### config.mk
export PLATFORM = ihp-sg13g2
export DESIGN_NAME = uart_rx_ctrl_flat
export DESIGN_NICKNAME = d
export VERILOG_FILES = /design/src/rtl/uart_rx_ctrl_if.sv /design/src/rtl/uart_rx_ctrl.sv /design/src/flat_wrapper.sv
export SDC_FILE = /design/constraint.sdc
export NUM_CORES = 1
export LEC_CHECK = 0
export BUFFER_PORTS_ARGS = -buffer_cell sg13g2_buf_2
export CAP_MARGIN = 10
export CORE_MARGIN = 17
export CORE_UTILIZATION = 30
export DETAILED_ROUTE_END_ITERATION = 10
export PLACE_DENSITY_LB_ADDON = 0.25
export RECOVER_POWER = 25
export REMOVE_ABC_BUFFERS = 1
export SYNTH_ARGS = -nofsm -noshare
export SYNTH_HDL_FRONTEND = slang
export SYNTH_SLANG_ARGS = --single-unit
### constraint.sdc
create_clock -name clk -period 0.8 [get_ports clk]
set_input_delay 0.04 -clock clk [delete_from_list [all_inputs] [get_ports clk]]
set_output_delay 0.04 -clock clk [all_outputs]
set_load 0.03 [all_outputs]
### src/rtl/uart_rx_ctrl_if.sv
// rtl/uart_rx_ctrl_if.sv - received-word delivery handshake between uart_rx_ctrl and its consumer
interface uart_rx_ctrl_if #(
  parameter int DATA_BITS = 8
);
  logic [DATA_BITS-1:0] rx_data;
  logic                 rx_ready;
  logic                 rx_ack;
  logic                 frame_err;
  logic                 parity_err;
  logic                 overrun;

  modport master (
    output rx_data, rx_ready, frame_err, parity_err, overrun,
    input  rx_ack
  );

  modport slave (
    input  rx_data, rx_ready, frame_err, parity_err, overrun,
    output rx_ack
  );
endinterface

### src/rtl/uart_rx_ctrl.sv
// rtl/uart_rx_ctrl.sv - UART receive frame FSM driven by an external bit rate pulse generator
module uart_rx_ctrl #(
  parameter int DATA_BITS  = 8,
  parameter int PARITY_EN  = 0,
  parameter int PARITY_ODD = 0
) (
  input  logic           clk,
  input  logic           rst,
  input  logic           rx_in,
  input  logic           end_half_time,
  input  logic           end_bit_time,
  output logic           bit_en,
  output logic           busy,
  uart_rx_ctrl_if.master rx_if
);

  localparam logic [2:0] IDLE   = 3'd0;
  localparam logic [2:0] START  = 3'd1;
  localparam logic [2:0] DATA   = 3'd2;
  localparam logic [2:0] PARITY = 3'd3;
  localparam logic [2:0] STOP   = 3'd4;
  localparam logic [2:0] ABORT  = 3'd5;

  localparam logic [3:0] LAST_IDX = 4'(DATA_BITS - 1);
  localparam logic       ODD      = (PARITY_ODD != 0);

  logic [1:0]           sync_q;
  logic                 rx_s;
  logic [2:0]           state_q, state_d;
  logic [3:0]           idx_q, idx_d;
  logic [DATA_BITS-1:0] shift_q, shift_d;
  logic                 par_q, par_d;
  logic [DATA_BITS-1:0] data_q, data_d;
  logic                 ready_q, ready_d;
  logic                 ferr_q, ferr_d;
  logic                 perr_q, perr_d;
  logic                 ovr_q, ovr_d;
  logic                 par_calc;

  assign rx_s     = sync_q[1];
  assign bit_en   = (state_q != IDLE);
  assign busy     = (state_q != IDLE);
  assign par_calc = (^shift_q) ^ par_q;

  always_comb begin
    state_d = state_q;
    idx_d   = idx_q;
    shift_d = shift_q;
    par_d   = par_q;
    data_d  = data_q;
    ready_d = ready_q;
    ferr_d  = ferr_q;
    perr_d  = perr_q;
    ovr_d   = ovr_q;

    if (rx_if.rx_ack) begin
      ready_d = 1'b0;
      ovr_d   = 1'b0;
    end

    case (state_q)
      IDLE: begin
        if (!rx_s) state_d = START;
      end
      START: begin
        // A start bit that is high again at mid-bit was noise; let the bit finish so the count wraps.
        if (end_half_time && rx_s) begin
          state_d = ABORT;
        end else if (end_bit_time) begin
          state_d = DATA;
          idx_d   = 4'd0;
        end
      end
      ABORT: begin
        if (end_bit_time) state_d = IDLE;
      end
      DATA: begin
        if (end_half_time) shift_d = {rx_s, shift_q[DATA_BITS-1:1]};
        if (end_bit_time) begin
          if (idx_q == LAST_IDX) state_d = (PARITY_EN != 0) ? PARITY : STOP;
          else                   idx_d   = idx_q + 4'd1;
        end
      end
      PARITY: begin
        if (end_half_time) par_d   = rx_s;
        if (end_bit_time)  state_d = STOP;
      end
      STOP: begin
        // Commit overrides a same-cycle ack: the new word stays ready and no overrun is flagged.
        if (end_half_time) begin
          data_d  = shift_q;
          ferr_d  = ~rx_s;
          perr_d  = (PARITY_EN != 0) ? (par_calc ^ ODD) : 1'b0;
          ovr_d   = ovr_d | (ready_q & ~rx_if.rx_ack);
          ready_d = 1'b1;
        end
        if (end_bit_time) state_d = IDLE;
      end
      default: state_d = IDLE;
    endcase
  end

  always_ff @(posedge clk) begin
    if (!rst) begin
      sync_q  <= 2'b11;
      state_q <= IDLE;
      idx_q   <= 4'd0;
      shift_q <= '0;
      par_q   <= 1'b0;
      data_q  <= '0;
      ready_q <= 1'b0;
      ferr_q  <= 1'b0;
      perr_q  <= 1'b0;
      ovr_q   <= 1'b0;
    end else begin
      sync_q  <= {sync_q[0], rx_in};
      state_q <= state_d;
      idx_q   <= idx_d;
      shift_q <= shift_d;
      par_q   <= par_d;
      data_q  <= data_d;
      ready_q <= ready_d;
      ferr_q  <= ferr_d;
      perr_q  <= perr_d;
      ovr_q   <= ovr_d;
    end
  end

  assign rx_if.rx_data    = data_q;
  assign rx_if.rx_ready   = ready_q;
  assign rx_if.frame_err  = ferr_q;
  assign rx_if.parity_err = perr_q;
  assign rx_if.overrun    = ovr_q;

endmodule

### src/flat_wrapper.sv
// flat-port wrapper written by rule: the top's interface ports become plain ports
module uart_rx_ctrl_flat 
#(
  parameter int DATA_BITS  = 8,
  parameter int PARITY_EN  = 0,
  parameter int PARITY_ODD = 0
)
  (clk, rst, rx_in, end_half_time, end_bit_time, bit_en, busy, rx_if_rx_data, rx_if_rx_ready, rx_if_frame_err, rx_if_parity_err, rx_if_overrun, rx_if_rx_ack);
  uart_rx_ctrl_if #(.DATA_BITS(DATA_BITS)) rx_if_i ();
  input  logic clk;
  input  logic rst;
  input  logic rx_in;
  input  logic end_half_time;
  input  logic end_bit_time;
  output logic bit_en;
  output logic busy;
  output wire logic [$bits(rx_if_i.rx_data)-1:0] rx_if_rx_data;
  output wire logic [$bits(rx_if_i.rx_ready)-1:0] rx_if_rx_ready;
  output wire logic [$bits(rx_if_i.frame_err)-1:0] rx_if_frame_err;
  output wire logic [$bits(rx_if_i.parity_err)-1:0] rx_if_parity_err;
  output wire logic [$bits(rx_if_i.overrun)-1:0] rx_if_overrun;
  input wire logic [$bits(rx_if_i.rx_ack)-1:0] rx_if_rx_ack;
  assign rx_if_rx_data = rx_if_i.rx_data;
  assign rx_if_rx_ready = rx_if_i.rx_ready;
  assign rx_if_frame_err = rx_if_i.frame_err;
  assign rx_if_parity_err = rx_if_i.parity_err;
  assign rx_if_overrun = rx_if_i.overrun;
  assign rx_if_i.rx_ack = rx_if_rx_ack;
  uart_rx_ctrl #(.DATA_BITS(DATA_BITS), .PARITY_EN(PARITY_EN), .PARITY_ODD(PARITY_ODD)) u_core (.clk(clk), .rst(rst), .rx_in(rx_in), .end_half_time(end_half_time), .end_bit_time(end_bit_time), .bit_en(bit_en), .busy(busy), .rx_if(rx_if_i));
endmodule
==> run summary, run 1 <==
The run gives 0 as the number of antenna violations at the first check in global routing. CTS built an H-tree with a depth of 2. From synthesis to final layout, the design area changed by 49.1%.

The flow ran to the end, but the final reports show violations. The number of max-fanout violations in the final report was 0. The total of fill cells in the finished design was 486; the multiplexer area fraction after synthesis was 0.0149. Setup repair after global routing could not meet its margin everywhere. The fraction of layout instances using a drive strength above 1 was 0.363. For the number of vias in the routed layout, the log shows 1228.

In this run the worst hold path is classified as input pin to flop. Across all register-to-register paths, the minimum setup slack is -0.14 ns. Of all nets on the critical path, the largest fanout is 4.

After layout, the design draws a total of 0.00315 W. The post-DP HPWL came out at 3060 µm. The synthesized netlist contains 30 unique library cells.

The core region is 7800 µm². After synthesis, the most frequently instantiated cells are nand2_1 (29), dfrbpq_1 (28), a21oi_1 (20), nand3_1 (10), and2_1 (7). The highest cell delay on the worst timing path works out to 0.22 ns.

Hold is met by 0.0417 ns. The length of the first detailed-routing pass in iterations was 4; the area share of the leading cell type in the synthesized netlist was 0.564. The total track usage was 0.0412.

The depth of the worst register-to-register path is 6. The post-synthesis xor/xnor area fraction was 0; the CTS sink count was 28. Grouping stages by cell kind, the critical path spends the most delay in simple AND/OR/NAND/NOR gates.

Entering global routing, the biggest net connects 9 pins. Walking the worst path, the cells encountered are buf_2 -> and2_1 -> a22oi_1 -> buf_1 -> or4_1 -> a21oi_2. TritonCTS built the clock tree. The run gives 279 nW as the leakage power.

For the register area share after synthesis, the log shows 0.564. The headroom to the max-slew limit was 0.915; the global placement routability congestion was 0.473. The first global-routing pass estimated 7200 µm of wire. For this block, the initial DRC count from the detailed router was 74.

The sink of the worst hold path is u_core.shift_q[7]$_SDFFE_PN0P_. Dividing total power by cell area gives a power density of 868 nW/µm². Wire segments on Metal4 add up to 173 µm in the final route.

The most numerous cell in the Yosys netlist was nand2_1. The slew at the pin closest to its max-slew limit came out at 0.212 ns. The summed area of non-filler cells in the final layout is 3630 µm², and the post-detailed-route via-to-cell ratio is 5.01. From left edge to right edge, the die measures 124 µm. Type of the worst setup path: flop to flop. Clock tree synthesis selected as its root buffer the cell buf_4. After technology mapping, the gate count stands at 146. Maximum ir drop on the vdd rail: 7.60 mV. The floorplan has 23 rows. The Metal2 routed wirelength after detailed routing is 2430 µm, and the number of placed cells counting well taps is 220. The checks that failed: negative setup slack.

In this run the critical register-to-register path is captured at u_core.idx_q[2]$_SDFFE_PN0P_. The number of CTS-inserted buffers is 5. Counting I/O delays and the setup requirement, the final critical path takes 0.938 ns.

By area the synthesized netlist is led by dfrbpq_1 (56%), nand2_1 (8.7%), a21oi_1 (7.5%). The run gives 1232 as the number of global-route vias before repair. The critical path startpoint category is a flop. By area, the combinational part of the netlist is dominated by simple AND/OR/NAND/NOR gates.

The number of ports placed on the die boundary was 20. In this run the cell area of the synthesized design comes to 2430 µm². STA classifies the critical path endpoint as a flop. The die covers 15400 µm². The top achievable clock speed is 1070 MHz, and the detailed-route wire length is 4410 µm.

Flip-flop cell with the highest count after synthesis: dfrbpq_1. The number of failing hold endpoints at the final stage is 0. The post-synthesis compound-gate area fraction was 0.128; the total length of routed Metal3 wires was 1810 µm. Averaged over all synthesized cells, the footprint is 16.7 µm².

Number of setup violations in the final report: 27. Counting along the longest clock path gives a buffer depth of 2. Excluding fillers, the count of instances in the completed layout stands at 245. Counting flops and latches in the post-synthesis netlist gives 28. Together, buffers and inverters on the worst path number 2.

The die is 124 µm tall. The count of buffers added on input and output ports is 18. The tools report the final max-slew violation count as 0. The worst hold path passes through 2 cells.

The tools report the least setup slack across all paths after layout as -0.138 ns. After clock tree synthesis, the clock-pin slew on the worst setup and hold paths is 0.05 ns. After global routing the overflow that remains totals 0. The biggest area contributor in the post-synthesis netlist is dfrbpq_1. For the worst setup path, the data required time is 0.88 ns. 0 antenna diodes ended up in the layout. After detailed routing, the number of remaining DRC violations is 0. The area used by multi-input combinational logic was 1100 µm²; the total area of sequential cells was 1380 µm². In the final timing run, aggregate negative setup slack is -2.00 ns. The run gives 1 as the count of yosys warnings during synthesis. The post-synthesis share of cell area spent on and, or, nand and nor gates works out to 0.236. The logs give 0.312 for the starting density of the core and 3030 µm² for the placed cell area. Across the run, the number of max-cap violations was 0. For the worst-skew pair, the clock arrives at the later sink with an insertion delay of 0.20 ns. The startpoint of the worst-slack reg-to-reg timing path is u_core.state_q[0]$_SDFFE_PN0P_. The mean routed wirelength per cell was 18.0 µm. The final clock period utilization by the worst path works out to 1.17.

The largest individual stage delay along the critical path comes from the cell dfrbpq_2. For the worst-case clock skew, the log shows 0.00469 ns. In this run the most critical hold path is launched from rst. In this run the remaining antenna-violating nets after routing total 0. The logs give 0 for the number of well-tap cells placed and 1.01 ns for the worst path arrival time. For this run, the post-layout net count is 253.
[flip-flops by register name (all words and copies together), names as in the netlist]
signal / flops
u_core.shift_q: 8
u_core.state_q: 3
u_core.rx_if.rx_data: 8
u_core.idx_q: 4
u_core.rx_if.frame_err: 1
u_core.sync_q: 2
u_core.rx_if.rx_ready: 1
u_core.rx_if.overrun: 1
[layer usage]
| layer | global-route usage | vias to the layer above | share of wire |
|---|---|---|---|
| Metal2 | 0.110 | 508 | 0.55 |
| Metal5 | 0 | - | 0 |
| Metal4 | 0 | 0 | 0.039 |
| Metal3 | 0.0612 | 29 | 0.41 |
| Metal1 | - | 691 | - |
[power by group]
group / total (W) / switching (W) / internal (W)
sequential: 0.00197 / 0.0000303 / 0.00194
combinational: 0.000661 / 0.000310 / 0.000350
clock: 0.000520 / 0.000288 / 0.000232
[how the worst max path moves through the flow]
stage,from,to,cells after the start
final,u_core.state_q[0]$_SDFFE_PN0P_,u_core.idx_q[2]$_SDFFE_PN0P_,6
after global routing,u_core.sync_q[1]$_SDFF_PN1_,u_core.state_q[0]$_SDFFE_PN0P_,5
after CTS,u_core.sync_q[1]$_SDFF_PN1_,u_core.state_q[0]$_SDFFE_PN0P_,5
after detailed placement,u_core.state_q[0]$_SDFFE_PN0P_,u_core.idx_q[2]$_SDFFE_PN0P_,5
after global placement,u_core.state_q[0]$_SDFFE_PN0P_,u_core.idx_q[2]$_SDFFE_PN0P_,5
after floorplan,u_core.state_q[1]$_SDFFE_PN0P_,u_core.rx_if.overrun$_SDFF_PN0_,5
[metrics by stage]
step                      utilization  setup slack [ns]
after floorplan                     -            -0.304
after global placement          0.389            -0.138
after detailed placement        0.389            -0.142
after CTS                       0.436            -0.136
after global routing            0.465            -0.206
final                           0.465            -0.138
[repair_timing]
action	in CTS	in global routing
endpoints found under the setup margin	28	28
gates cloned	0	0
resized for setup	34	34
pin swaps	23	16
hold buffers	4	0
setup buffers	11	8
endpoints found under the hold margin	2	0
[cells in the final DEF, fill, tap and decap left out, drive strengths merged]
master,n
nand4,2
a22oi,4
tiehi,28
a221oi,1
buf,75
a21oi,21
dlygate4sd3,4
nor2b,2
nor3,5
tielo,1
inv,7
o21ai,5
a21o,1
dfrbpq,28
nand2b,4
mux2,2
nor2,6
and3,1
nand2,30
and2,7
nand3,10
or4,1
[area by class of cell]
type                    instances  share of cell area
repair buffers                 74               0.218
tie cells                      29              0.0580
clock buffers                   5              0.0200
multi-input cells             102               0.304
inverters                       7              0.0195
flip-flops and latches         28               0.381
[cell families after synthesis]
kind of cell    after synthesis
buf+inv                      14
simple gates                 68
compound gates               32
mux                           2
flops                        28
other cells                   2
Note: power is estimated with default switching activity, not from simulation.
==> inputs of run 2 (changes only) <==
Settings changed: CORE_MARGIN 17 to unset, CORE_UTILIZATION 30 to 35, CTS_BUF_LIST set to sg13g2_buf_4.
==> run summary, run 2 (synthesis gave the netlist of run 1 again) <==
The headroom to the max-slew limit is 0.924 (+0.00812), and the least setup slack across all paths after layout is -0.184 ns (-0.0459 ns). The final reports fail on negative setup slack. The run gives 2490 µm (+2.5%) as the Metal2 routed wirelength after detailed routing. The logs give 1232 (+0.33%) for the number of vias in the routed layout and 0 (unchanged) for the number of max-fanout violations in the final report. The placed cell area was 3030 µm² (-0.12%); the clock latency reported for the late side of the worst-skew pair was 0.19 ns (about the same).

The run gives 0 (unchanged) as the number of max-cap violations. Total inserted antenna cells: 0 (unchanged). Wire length of the first global-routing pass: 7140 µm (-0.90%). The number of well-tap cells placed is 0 (unchanged), and the count of H-tree levels built during CTS is 2 (unchanged). The total length of routed Metal3 wires is 1770 µm (-2.3%). The total power density per cell area was 898 nW/µm² (+3.4%). The tools report the worst slack after detailed placement as -0.195 ns (-0.0526 ns).

The core outline area is 6590 µm² (-16%), and the total track usage is 0.0451 (+0.00394). The length of the first detailed-routing pass in iterations is 4 (unchanged), and the floorplan die area is 14000 µm² (-8.9%). The mean routed wirelength per cell was 18.1 µm (+0.62%); the number of ports placed on the die boundary was 20 (unchanged). The tools report the total Metal4 wirelength after detailed routing as 125 µm (-28%).

The endpoint identified for the worst register-to-register timing path is u_core.state_q[2]$_SDFFE_PN0P_. For the maximum ir drop on the vdd rail, the log shows 5.75 mV (-24%). Leaving out fill and tap cells, the most frequent cells in the layout are buf_1 (36), tiehi (28), buf_2 (24), dfrbpq_1 (24), nand2_2 (18).

Final clock period utilization by the worst path: 1.23 (+0.0574). The clock transition at the registers of the reported paths was 0.05 ns (about the same); the slew at the pin closest to its max-slew limit was 0.192 ns (-0.0204 ns). The startpoint identified for the worst hold timing path is rst. For the number of failing hold endpoints at the final stage, the log shows 0 (unchanged). Final max-slew violation count: 0 (unchanged). The post-DP HPWL came out at 3160 µm (+3.3%). The layout overhead on the synthesized area is 44.7%. Setup repair after global routing could not meet its margin everywhere.

The total congestion overflow came out at 0 (unchanged). The tools report the post-layout net count as 250 (-1.2%). The run gives 0 (unchanged) as the number of antenna violations at the first check in global routing. The kind of path behind the tightest hold check is input pin to flop. The vertical die dimension is 118 µm (-4.6%), and the worst path arrival time is 1.06 ns (+0.05 ns). Number of DRC markers in iteration 0: 41 (-45%).

The root buffer cell is buf_4. For the total area of sequential cells, the log shows 1380 µm² (-0.26%). The library cell used most frequently in the layout, excluding fill and tap cells, is buf_1. The global placement routability congestion was 0.482 (+1.8%). The number of global-route vias before repair is 1237 (+0.41%). The tools report the top achievable clock speed as 1020 MHz (-4.7%). The capturing element type of the critical path is a flop. The detailed-route wire length was 4390 µm (-0.61%); the largest net degree at the start of global routing was 9 (unchanged). The post-detailed-route via-to-cell ratio came out at 5.09 (+1.6%). The worst setup path is launched from a flop.

The startpoint identified for the worst register-to-register timing path is u_core.sync_q[1]$_SDFF_PN1_. For the number of setup violations in the final report, the log shows 27 (unchanged). The tools report the worst-case clock skew as 0.00542 ns (+0.000729 ns).

The starting density of the core was 0.369 (+0.0573); the clock period minus final worst setup slack was 0.984 ns (+0.0459 ns). The run gives 207 nW (-26%) as the leakage power. The tools report the remaining routing DRC violations as 0 (unchanged). The path with the worst hold slack has its endpoint at u_core.sync_q[1]$_SDFF_PN1_. The critical path goes through nand2_2 -> a21o_1 -> a221oi_1 -> buf_1 -> nand3_1 -> a21oi_1. The cell depth of the worst min-delay path came out at 2 (unchanged).

The die span in x is 118 µm (-4.6%). Among all stages on the critical path, the largest delay is contributed by a221oi_1. The worst setup path is of the flop to flop kind.

Number of CTS-inserted buffers: 5 (unchanged). For the summed area of non-filler cells in the final layout, the log shows 3520 µm² (-3.0%). For the total of fill cells in the finished design, the log shows 399 (-18%).

The quantity of I/O buffers inserted on ports is 18 (unchanged). The run gives -0.18 ns (-0.05 ns) as the slack of the worst reg-to-reg path. The depth of the worst register-to-register path is 6 (unchanged).

The remaining antenna violation count after routing was 0 (unchanged). TritonCTS built the clock tree. The worst path required time is 0.87 ns (about the same). The flow ran to the end, but the final reports show violations. Number of buffers on the longest clock path: 2 (unchanged). Area used by multi-input combinational logic: 1070 µm² (-2.8%). The highest cell delay on the worst timing path works out to 0.21 ns (about the same). Largest driver fanout on the critical path: 3 (-1). The count of standard-cell rows is 21 (-8.7%), and the fraction of layout instances using a drive strength above 1 is 0.339 (-0.0244). The tools report the CTS sink count as 28 (unchanged).
-- run 2: final cells by class --
class,instances,share of cell area
timing repair buffer,71,0.205
multi-input combinational,102,0.304
clock buffer,5,0.0206
sequential,28,0.392
inverter,7,0.0191
tie,29,0.0598
-- run 2: timing repair --
action	in CTS	in global routing
hold endpoints to repair	2	0
hold buffers	3	0
pin swaps	17	17
endpoints found under the setup margin	26	27
gates resized for setup	33	21
cloned	0	0
setup buffers	10	3
-- run 2: worst max-delay path by stage --
stage / depth (start not counted) / endpoint / slack, ns / startpoint
6_report: 6 / u_core.state_q[2]$_SDFFE_PN0P_ / -0.18 / u_core.sync_q[1]$_SDFF_PN1_
5_1_grt: 6 / u_core.state_q[2]$_SDFFE_PN0P_ / -0.24 / u_core.sync_q[1]$_SDFF_PN1_
4_1_cts: 5 / u_core.state_q[0]$_SDFFE_PN0P_ / -0.15 / u_core.sync_q[1]$_SDFF_PN1_
3_5_place_dp: 5 / u_core.state_q[0]$_SDFFE_PN0P_ / -0.19 / u_core.state_q[0]$_SDFFE_PN0P_
3_3_place_gp: 5 / u_core.state_q[0]$_SDFFE_PN0P_ / -0.12 / u_core.state_q[0]$_SDFFE_PN0P_
2_1_floorplan: 5 / u_core.rx_if.overrun$_SDFF_PN0_ / -0.30 / u_core.state_q[1]$_SDFFE_PN0P_
-- run 2: through the flow --
| stage | power [W] | hold slack (ns) | util | std cells | setup TNS [ns] |
|---|---|---|---|---|---|
| global route | 0.00330 | 0.0134 | 0.534 | 242 | -3.97 |
| detailed placement | 0.00244 | 0.179 | 0.459 | 221 | -1.76 |
| CTS | 0.00312 | 0.00275 | 0.516 | 239 | -1.71 |
| floorplan | 0.00225 | 0.0987 | - | 166 | -4.02 |
| finish | 0.00316 | 0.0121 | 0.534 | 242 | -2.16 |
| global placement | 0.00243 | 0.166 | 0.459 | 221 | -1.36 |
-- run 2: per-layer routing --
metal,vias up,global-route usage,share of wire
Metal5,-,0,0
Metal4,0,0.00169,0.029
Metal3,21,0.0694,0.40
Metal2,531,0.115,0.57
Metal1,680,-,-
-- run 2: power breakdown --
part           internal [W]  total, W  switching [W]
Combinational      0.000356  0.000680       0.000324
Sequential          0.00194   0.00197      0.0000300
Clock              0.000231  0.000512       0.000280
Total               0.00253   0.00316       0.000634
-- run 2: worst max-delay path: cells and delay by family (launching register included) --
| kind | cells | cell delay [ns] |
|---|---|---|
| buffers and inverters | 1 | 0.12 |
| AOI/OAI and AO/OA | 3 | 0.40 |
| and+or+nand+nor | 2 | 0.14 |
| DFF | 1 | 0.20 |
